--- config.mk ---
export PLATFORM = asap7
export DESIGN_NAME = inv_shift_rows_stage
export DESIGN_NICKNAME = d
export VERILOG_FILES = /design/src/rtl/inv_shift_rows_stage.sv
export SDC_FILE = /design/constraint.sdc
export NUM_CORES = 1
export LEC_CHECK = 0
export ABC_CLOCK_PERIOD_IN_PS = 180
export BUFFER_PORTS_ARGS = -buffer_cell BUFx2_ASAP7_75t_R
export CAP_MARGIN = 20
export CORE_ASPECT_RATIO = 1.4
export CORE_UTILIZATION = 45
export CORNER = BC
export CTS_CLUSTER_DIAMETER = 20
export DETAILED_ROUTE_END_ITERATION = 10
export PLACE_DENSITY = 0.72
export SLEW_MARGIN = 30
export SYNTH_ARGS = -nofsm -noshare
export SYNTH_HDL_FRONTEND = slang
export SYNTH_SLANG_ARGS = --single-unit
--- constraint.sdc ---
# times in ps, capacitances in fF
create_clock -name clk -period 180 [get_ports clk]
set_clock_uncertainty 5 [all_clocks]
set_input_delay 36 -clock clk [delete_from_list [all_inputs] [get_ports clk]]
set_output_delay 36 -clock clk [all_outputs]
set_load 2 [all_outputs]
--- src/rtl/inv_shift_rows_stage.sv ---
// Registered InvShiftRows stage for the 64-bit AES decryption datapath.
// Each accepted beat is optionally XORed with the round key, byte-permuted
// by InvShiftRows (4 rows x 2 columns, column-major), and written into a
// 2-entry FIFO together with its round tag.
//
// Handshake (both sides): a beat transfers on a rising edge where valid and
// ready are both high. valid, once raised, is expected to hold its payload
// until the transfer; ready may change freely. in_ready depends only on
// rst_n and the registered occupancy, never combinationally on out_ready.
module inv_shift_rows_stage #(
  parameter int TAG_W = 4
) (
  input  logic             clk,
  input  logic             rst_n,
  input  logic             in_valid,
  output logic             in_ready,
  input  logic [63:0]      in_data,
  input  logic             in_xor_en,
  input  logic [63:0]      round_key,
  input  logic [TAG_W-1:0] in_tag,
  output logic             out_valid,
  input  logic             out_ready,
  output logic [63:0]      out_data,
  output logic [TAG_W-1:0] out_tag,
  output logic [1:0]       occ,
  output logic [15:0]      blk_cnt
);

  // Byte k lives at x[63-8k -: 8]; rows 1 and 3 swap columns, rows 0 and 2 stay.
  function automatic logic [63:0] inv_shift_rows(input logic [63:0] x);
    logic [63:0] y;
    y[63:56] = x[63:56]; // out0 <- x0
    y[55:48] = x[23:16]; // out1 <- x5
    y[47:40] = x[47:40]; // out2 <- x2
    y[39:32] = x[7:0];   // out3 <- x7
    y[31:24] = x[31:24]; // out4 <- x4
    y[23:16] = x[55:48]; // out5 <- x1
    y[15:8]  = x[15:8];  // out6 <- x6
    y[7:0]   = x[39:32]; // out7 <- x3
    return y;
  endfunction

  logic [63:0]      data_q [2];
  logic [TAG_W-1:0] tag_q  [2];
  logic             wr_ptr_q, wr_ptr_d;
  logic             rd_ptr_q, rd_ptr_d;
  logic [1:0]       occ_q, occ_d;
  logic [15:0]      blk_cnt_q, blk_cnt_d;

  logic             push, pop;
  logic [63:0]      xored;
  logic [63:0]      permuted;

  assign in_ready  = rst_n & (occ_q != 2'd2);
  assign out_valid = (occ_q != 2'd0);
  assign push      = in_valid & in_ready;
  assign pop       = out_valid & out_ready;

  assign xored     = in_xor_en ? (in_data ^ round_key) : in_data;
  assign permuted  = inv_shift_rows(xored);

  // Head entry is presented only while the FIFO holds something; empty reads 0.
  assign out_data  = out_valid ? data_q[rd_ptr_q] : 64'd0;
  assign out_tag   = out_valid ? tag_q[rd_ptr_q]  : '0;
  assign occ       = occ_q;
  assign blk_cnt   = blk_cnt_q;

  // Next-state for pointers, occupancy and the delivered-beat counter.
  always_comb begin
    wr_ptr_d  = wr_ptr_q;
    rd_ptr_d  = rd_ptr_q;
    occ_d     = occ_q;
    blk_cnt_d = blk_cnt_q;
    if (push) wr_ptr_d = ~wr_ptr_q;
    if (pop) begin
      rd_ptr_d  = ~rd_ptr_q;
      blk_cnt_d = blk_cnt_q + 16'd1;
    end
    case ({push, pop})
      2'b10:   occ_d = occ_q + 2'd1;
      2'b01:   occ_d = occ_q - 2'd1;
      default: occ_d = occ_q;
    endcase
  end

  // Control registers; reset discards any buffered beats.
  always_ff @(posedge clk) begin
    if (!rst_n) begin
      wr_ptr_q  <= 1'b0;
      rd_ptr_q  <= 1'b0;
      occ_q     <= 2'd0;
      blk_cnt_q <= 16'd0;
    end else begin
      wr_ptr_q  <= wr_ptr_d;
      rd_ptr_q  <= rd_ptr_d;
      occ_q     <= occ_d;
      blk_cnt_q <= blk_cnt_d;
    end
  end

  // Storage: the transformed beat is written at the push edge, cleared on reset.
  always_ff @(posedge clk) begin
    if (!rst_n) begin
      for (int i = 0; i < 2; i++) begin
        data_q[i] <= 64'd0;
        tag_q[i]  <= '0;
      end
    end else if (push) begin
      data_q[wr_ptr_q] <= permuted;
      tag_q[wr_ptr_q]  <= in_tag;
    end
  end

endmodule
==> results of run 1 <==
[routing by layer]
layer,up-vias,part of all wire [%]
M6,0,0
M1,4324,-
M2,5561,36
M3,669,51
M5,0,3.5
M4,128,9.6
M7,-,0
[path summary, 6_finish.rpt]
| check | from | cells past startpoint | to | slack (ps) |
|---|---|---|---|---|
| hold reg to reg | blk_cnt[10] | 2 | blk_cnt[10] | 47 |
| hold / removal | in_tag[1] | 4 | tag_q[1][1] | 4 |
| setup / recovery | occ[0] | 5 | out_data[46] | -69 |
| setup reg to reg | occ[0] | 8 | tag_q[1][1] | -19 |
[layout by cell type, fill, tap and decap left out, types with 16 or more instances in the layout]
master / count
AND3x1: 144
BUFx3: 97
AND2x2: 148
BUFx6f: 66
BUFx10: 16
INVx1: 151
XNOR2x2: 66
DFFHQNx1: 154
BUFx12f: 27
NAND2x1: 135
AO21x1: 144
OA211x2: 72
BUFx2: 179
[where the power goes]
part	switching [W]	leakage, nW	internal, W
registers	0.0000480	25.8	0.00144
clock network	0.000536	5.35	0.000831
logic	0.000439	107	0.000569
[critical path, stage by stage, from the launching register on]
cell	delay (ps)
DFFHQNx2	45
AND2x4	20
INVx8	10
BUFx12f	16
OA211x2	31
BUFx3	15
[logic make-up (layout without fill, tap and decap cells)]
logic type	count (synthesis)	in the layout	share of synthesized area (%)
buf+inv	253	561	10.72
flops	157	157	34.19
xor+xnor	67	67	8.026
compound gates	226	226	16.72
simple gates	459	461	30.35
[stage by stage]
stage | utilization, % | area (um2)
after floorplan | - | 134.1
after global placement | 52.69 | 155.0
after detailed placement | 52.69 | 155.0
after CTS | 56.25 | 165.5
after global routing | 59.88 | 176.1
final | 59.88 | 176.1
[cells in the mapped netlist, drive strengths merged]
cell,count
OR2,4
AND2,149
AOI21,1
AO21,144
NOR2,6
AO31,2
BUF,94
OR5,2
OR4,5
OR3,5
AND3,145
OA211,72
AND5,4
AO221,1
NAND2,137
AND4,1
INV,159
NOR3,1
XNOR2,66
OA21,3
XOR2,1
OAI21,3
DFFHQN,157
[state kept, by name, indices dropped and copies added (netlist names), named ones only]
name,cells
data_q,128
blk_cnt,16
occ,2
rd_ptr_q,1
tag_q,8
wr_ptr_q,1
[area by class of cell]
type / instances / share of cell area (%)
clock buffer: 24 / 2.938
multi-input combinational: 754 / 42.07
timing repair buffer: 371 / 22.08
clock inverter: 7 / 0.3063
tap: 150 / 2.483
inverter: 159 / 4.097
sequential: 157 / 26.02
[timing repair]
action	in CTS	in global routing
pin swaps	4	24
hold buffers	7	0
resized for setup	81	148
setup buffers	17	32
gates cloned	4	32
hold endpoints to repair	8	0
endpoints found under the setup margin	88	221
==> flow_summary.yaml, run 1 <==
run_status:
  status: "finished, violations left"
  violations: "setup timing"
timing:
  hold_violations: 0
  layout_setup_ws_ps: -69.29
  final_max_slew_viol_count: 0
  worst_pin_slew_ps: 68.03
  relSlewSlack_pct: 78.74
  finalCritPeriodShare_pct: 138.5
  period_needed_ps: 249.3
  setup_viol: 200
  fmax_ghz: 4.011
  fin_setup_tns_ps: -5959
  hold-worst-slack_ps: 4.346
  grt_setup_unrepaired: "true"
route:
  wl_m4_um: 324
  drcViolationCount: 0
  initialDrtViolationCount: 156
  drtAntennaViolNets: 0
  wire_per_inst_um: 2.088
  viasPerCell: 6.586
  finalWirelength_um: 3386
  vias: 10680
  wl_m2_um: 1230
  wl_m3_um: 1710
  drtPass1Iterations: 4
grt:
  use_m2_pct: 20.60
  grt_pass1_wl_um: 4786
  grt_pass1_vias: 9941
  grt_max_degree: 49
  grtUsageTotal_pct: 9.880
  m3_usage_pct: 21.08
  grt.overflow.total: 0
  m4_usage_pct: 3.195
  top_usage_layer: "M3"
clock_tree:
  clockBufferDepth: 2
  cts_inserted_buffers: 17
  clk_pin_slew_ps: 12
  clkSinkCount: 157
  clk_latency_ps: 65
  cts_max_level: 4
  cts_root_buf: "BUFx4"
  cts_tree: "done"
layout:
  seq_area_um2: 45.84
  multi_input_comb_area_um2: 74.11
  fillers: 1629
  final_cell_count_no_fill: 1622
  antenna_cells: 0
  drive_gt1_share_pct: 48.64
  final_nets: 1597
  syn_to_final_growth_pct: 31.56
place:
  hpwl_um: 2140
  pre_cts_ws_ps: -3.729
  place_inst: 1506
  gp_congestion: 0.5407
  io_buffers: 224
die:
  ios: 225
  dieWidth_um: 16.58
  die_y_um: 22.41
  start_util_pct: 45.52
  placementRows: 75
  die_area_um2: 371.5
  design.core.area_um2: 294.2
worst_setup_path:
  critPathArrivalTime_ps: 208
  critPathRequiredTime_ps: 139
  start_kind: "flop"
  end_kind: "output pin"
  worstPathMaxFanout: 19
  critical_path_class: "reg2out"
synthesis:
  synth_top_area_share_pct: 34.19
  syn_area_per_cell_um2: 0.1152
  netlist_area_um2: 133.9
  syn-instance-count: 1162
  synth_warnings: 1
  yosysTopAreaCell: "DFFHQNx1"
  synth_seq_cells: 157
  synth_cell_types: 30
  synth_area_leaders: "DFFHQNx1, AND2x2, AND3x1"
  synth-seq-area-share_pct: 34.19
  syn_nets: 1299
flow_run:
  drv_cap: 0
power:
  finalPower_w: 0.003861
  p_per_area_mw_per_mm2: 21920
  vdd_drop_max_v: 0.009351
  leakage_nw: 138.4
worst_hold_path:
  min-delay-path-class: "in2reg"
Power figures use the tool's default switching activity.
==> inputs of run 2 (changes only) <==
ABC_AREA = 1   (was not set)
CTS_CLUSTER_DIAMETER = 5   (was 20)
PLACE_DENSITY = 0.73   (was 0.72)
==> run 2 against run 1 <==
Cell area down 4.2%; non-clock buffer count up 129; synthesized cell count is 30% lower; clock-buffer cell count increased by 5; critical path type unchanged; the flow still finishes with violations (setup timing); sequential share of layout area increased by 1.2 points.
==> flow_summary.yaml, run 2 <==
place:
  place_inst: 1180
  hpwl_um: 1836
  io_buffers: 224
  placed_cell_area_um2: 137.5
  gp_congestion: 0.5411
flow_run:
  drv_cap: 0
synthesis:
  synth_top_area_share_pct: 40.17
  netlist_area_um2: 114.0
  synth_commonest_cells: "DFFHQNx1, NAND2x1, OAI22x1"
  synth_area_leaders: "DFFHQNx1, OAI22x1, NAND2x1"
  synth_seq_cells: 157
  syn-instance-count: 809
  yosysTopAreaCell: "DFFHQNx1"
  synth_warnings: 1
  async_flop_share_pct: 0
  synth-seq-area-share_pct: 40.17
  ys.flop_type: "DFFHQNx1"
  syn_nets: 946
  syn_area_per_cell_um2: 0.1409
  synth_cell_types: 25
  yosysMostFrequentCell: "DFFHQNx1"
grt:
  grt_pass1_vias: 8823
  grt.overflow.total: 0
  grt_max_degree: 27
  grt_pass1_wl_um: 4093
  grtUsageTotal_pct: 9.775
timing:
  final_max_slew_viol_count: 0
  fmax_ghz: 4.053
  setup_viol: 222
  hold_violations: 0
  relSlewSlack_pct: 85.29
  period_needed_ps: 246.7
  layout_setup_ws_ps: -66.72
  finalCritPeriodShare_pct: 137.1
  fin_setup_tns_ps: -7766
  grt_setup_unrepaired: "true"
  worst_pin_slew_ps: 47.08
power:
  switching_share_pct: 25.47
  pwr-share-comb_pct: 24.1
  pwr-share-clk_pct: 38.1
  leakage_nw: 121.1
  p_int_w: 0.002983
  seqPwrFrac_pct: 37.8
  vdd_drop_max_v: 0.007930
  p_per_area_mw_per_mm2: 23720
  switchingPower_w: 0.001020
route:
  finalWirelength_um: 2744
  drtPass1Iterations: 4
  initialDrtViolationCount: 153
  wire_per_inst_um: 1.934
  drtAntennaViolNets: 0
  drcViolationCount: 0
  viasPerCell: 6.393
  vias: 9071
run_status:
  violations: "setup timing"
  status: "finished, violations left"
worst_setup_path:
  worstPathMaxFanout: 10
  critPathArrivalTime_ps: 206
  start_kind: "flop"
  r2r-start: "occ[0]"
  reg2reg_setup_slack_ps: -30
  critPathRequiredTime_ps: 139
  critical_path_class: "reg2out"
  timing.rr.end: "data_q[0][40]"
  end_kind: "output pin"
  r2r_cells: 9
layout:
  top_register: "data_q"
  final_common_cell: "BUFx2"
  final_area_um2: 168.7
  largest_reg_flops: 128
  final_util_pct: 67.63
  final_nets: 1405
  antenna_cells: 0
  final_cell_count_no_fill: 1419
  drive_gt1_share_pct: 55.04
  syn_to_final_growth_pct: 48.07
  final_cell_mix: "BUFx2, DFFHQNx1, NAND2x1"
clock_tree:
  clockBufferDepth: 2
  cts_tree: "done"
  clk_latency_ps: 63
  cts_max_level: 4
  clkSinkCount: 157
  cts_root_buf: "BUFx4"
  cts_inserted_buffers: 17
  clk_pin_slew_ps: 12
die:
  die_area_um2: 321.8
  start_util_pct: 45.68
  die_y_um: 20.83
  design.core.area_um2: 249.5
  placementRows: 69
  dieWidth_um: 15.45
  ios: 225
worst_hold_path:
  hold_depth: 4
  min-delay-path-class: "in2reg"
  hold_start: "in_data[22]"
  hold_end: "data_q[1][54]"
## run 2: cells by family after synthesis
kind of cell | Yosys count | share of synthesized area, %
flip-flops | 157 | 40.17
buffers and inverters | 159 | 8.048
AO/OA/AOI/OAI | 235 | 27.43
AND/OR/NAND/NOR | 194 | 15.34
XOR/XNOR | 64 | 9.007
## run 2: worst max path at each step
stage | startpoint | endpoint
6_report | flop | out_data[61]
5_1_grt | occ[0] | out_data[35]
4_1_cts | flop | out_data[21]
3_5_place_dp | flop | out_data[60]
3_3_place_gp | flop | out_data[58]
2_1_floorplan | occ[0] | data_q[0][39]
## run 2: metrics by stage
step / hold WS (ps) / setup slack, ps / power [W]
3_5_place_dp: 29.32 / -2.514 / 0.002262
3_3_place_gp: 29.00 / -1.687 / 0.002257
4_1_cts: 2.773 / -66.50 / 0.003914
2_1_floorplan: 28.37 / -7.540 / 0.002059
6_report: 6.163 / -66.72 / 0.004003
5_1_grt: 3.274 / -74.67 / 0.004092
## run 2: worst max-delay path, cell delays in order (launching register included)
cell and delay (ps):
DFFHQNx3 50, BUFx6f 19, BUFx12f 18, NAND2x1 7, OA211x2 28, BUFx6f 14
## run 2: area by class of cell
class / instances / area [um2]
clock inverters: 3 / 0.2479
clock buffers: 29 / 6.357
repair buffers: 500 / 47.87
fillers: 1129 / 80.76
multi-input cells: 494 / 59.92
flip-flops and latches: 157 / 45.85
inverters: 98 / 4.461
well taps: 138 / 4.024
## run 2: power by group through the flow
| stage | sequential, W | combinational, W | clock (W) |
|---|---|---|---|
| 5_1_grt | 0.00152 | 0.00100 | 0.00157 |
| 4_1_cts | 0.00151 | 0.000865 | 0.00153 |
| 3_3_place_gp | 0.00155 | 0.000703 | 0 |
| 3_5_place_dp | 0.00156 | 0.000707 | 0 |
| 2_1_floorplan | 0.00155 | 0.000510 | 0 |
| 6_report | 0.00151 | 0.000965 | 0.00152 |
## run 2: timing repair
item	CTS	global route
hold buffers	143	0
pin swaps	10	29
gates cloned	3	19
endpoints found under the setup margin	96	234
endpoints found under the hold margin	142	0
setup buffers	25	23
resized for setup	83	137
## run 2: layer usage
| layer | vias to the layer above | GRT usage, % | routed length [um] |
|---|---|---|---|
| M7 | - | 0 | 0 |
| M6 | 0 | 0 | 0 |
| M5 | 0 | 3.518 | 129 |
| M4 | 140 | 3.190 | 206 |
| M3 | 464 | 21.74 | 1468 |
| M2 | 4809 | 18.83 | 940 |
| M1 | 3658 | - | - |
==> inputs of run 3 (changes only) <==
--- a/config.mk
+++ b/config.mk
@@ -15,5 +15,6 @@
 export CTS_CLUSTER_DIAMETER = 5
 export DETAILED_ROUTE_END_ITERATION = 10
-export PLACE_DENSITY = 0.73
+export PLACE_DENSITY = 0.74
+export SKIP_LAST_GASP = 1
 export SLEW_MARGIN = 30
 export SYNTH_ARGS = -nofsm -noshare
--- a/constraint.sdc
+++ b/constraint.sdc
@@ -4,3 +4,3 @@
 set_input_delay 36 -clock clk [delete_from_list [all_inputs] [get_ports clk]]
 set_output_delay 36 -clock clk [all_outputs]
-set_load 2 [all_outputs]
+set_load 0.5 [all_outputs]
==> run 3 against run 2 <==
The run still ends with setup timing unresolved; global-route usage shrank 0.33 points; hold slack got worse by 4.1 ps; clock power decreased by 9.9%; worst setup slack lost 3.5 ps; register-to-register slack better by 6 ps; critical path type unchanged; critical endpoint is now out_data[37]; largest power group is now sequential cells.
==> flow_summary.yaml, run 3 (synthesis results as in run 2) <==
run_status:
  status: "finished, violations left"
  violations: "setup timing"
die:
  dieWidth_um: 15.45
  die_y_um: 20.83
  design.core.area_um2: 249.5
  die_area_um2: 321.8
  ios: 225
  placementRows: 69
  start_util_pct: 45.68
layout:
  top_register: "data_q"
  antenna_cells: 0
  final_cell_mix: "BUFx2, DFFHQNx1, NAND2x1"
  syn_to_final_growth_pct: 43.68
  final_util_pct: 65.63
  drive_gt1_share_pct: 53.10
  largest_reg_flops: 128
  final_common_cell: "BUFx2"
  final_nets: 1384
worst_setup_path:
  r2r_cells: 9
  r2r-start: "occ[0]"
  critical_path_class: "reg2out"
  critPathRequiredTime_ps: 139
  timing.rr.end: "tag_q[1][2]"
  start_kind: "flop"
  reg2reg_setup_slack_ps: -24
  critPathArrivalTime_ps: 209
  worstPathMaxFanout: 38
  end_kind: "output pin"
timing:
  setup_viol: 214
  layout_setup_ws_ps: -70.22
  worst_pin_slew_ps: 69.62
  hold_violations: 0
  period_needed_ps: 250.2
  finalCritPeriodShare_pct: 139.0
  relSlewSlack_pct: 78.24
  final_max_slew_viol_count: 0
  fin_setup_tns_ps: -6396
  grt_setup_unrepaired: "true"
  fmax_ghz: 3.997
clock_tree:
  clockBufferDepth: 2
  cts_inserted_buffers: 17
  cts_max_level: 4
  cts_tree: "done"
  clk_latency_ps: 62
  clk_pin_slew_ps: 12
  cts_root_buf: "BUFx4"
  clkSinkCount: 157
route:
  drcViolationCount: 0
  vias: 8923
  wire_per_inst_um: 1.920
  drtPass1Iterations: 4
  finalWirelength_um: 2684
  initialDrtViolationCount: 146
  viasPerCell: 6.383
  drtAntennaViolNets: 0
grt:
  grt_pass1_vias: 8721
  grt_pass1_wl_um: 3980
  grtUsageTotal_pct: 9.443
  grt.overflow.total: 0
  grt_max_degree: 39
flow_run:
  drv_cap: 0
worst_hold_path:
  hold_depth: 4
  hold_start: "round_key[59]"
  hold_end: "data_q[1][59]"
  min-delay-path-class: "in2reg"
power:
  leakage_nw: 113.1
  vdd_drop_max_v: 0.01015
  p_per_area_mw_per_mm2: 23040
place:
  hpwl_um: 1851
  io_buffers: 224
  gp_congestion: 0.5474
-- run 3: changes by cell type in the layout (fill, tap and decap cells not counted), moves of 7 or more --
cell and change:
BUFx2 +45, BUFx3 -37, BUFx6f -34, NAND2x2 -7, NAND2x1 +7
-- run 3: layout make-up --
class,instances,area (um2)
multi-input cells,494,59.44
clock buffers,27,5.395
clock inverters,5,0.4374
repair buffers,479,44.21
fillers,1230,85.76
inverters,98,4.403
well taps,138,4.024
flip-flops and latches,157,45.82
-- run 3: worst max-delay path by stage --
stage | end | depth (start not counted)
2_1_floorplan | data_q[0][39] | 6
3_3_place_gp | out_data[42] | 4
3_5_place_dp | occ[0] | 7
4_1_cts | out_data[6] | 5
5_1_grt | out_data[39] | 4
6_report | out_data[37] | 3
-- run 3: worst max-delay path, stage by stage, from the launching register on --
cell      delay, ps
DFFHQNx3         53
BUFx10           24
OA211x2          37
BUFx2            14
-- run 3: repair_timing --
action,CTS,global route
gates resized for setup,17,78
setup buffers,11,27
endpoints found under the hold margin,138,3
pin swaps,1,25
gates cloned,0,16
setup endpoints to repair,79,225
hold buffers,135,2
-- run 3: per-layer routing --
metal  routed length [um]  track usage [%]
M2                    910            18.05
M3                   1427            20.81
M4                    207            3.202
M5                    139            3.682
M6                      0                0
M7                      0                0
-- run 3: where the power goes --
part	total [W]	internal, W	switching (W)	leakage, nW
Combinational	0.000889	0.000503	0.000386	81.9
Sequential	0.00151	0.00144	0.0000754	25.8
Clock	0.00137	0.000848	0.000521	5.44
-- run 3: metrics by stage --
stage          total power, W  instance area, um2  hold WS (ps)  cells  setup WS, ps
2_1_floorplan        0.002037               114.9         28.37    809        -4.311
3_3_place_gp         0.002232               137.5         28.99   1177        -2.672
3_5_place_dp         0.002236               137.5         29.29   1177        -3.860
4_1_cts              0.003688               154.9       0.07547   1354        -64.47
5_1_grt              0.003862               163.7        0.6465   1398        -77.44
6_report             0.003772               163.7         2.031   1398        -70.22
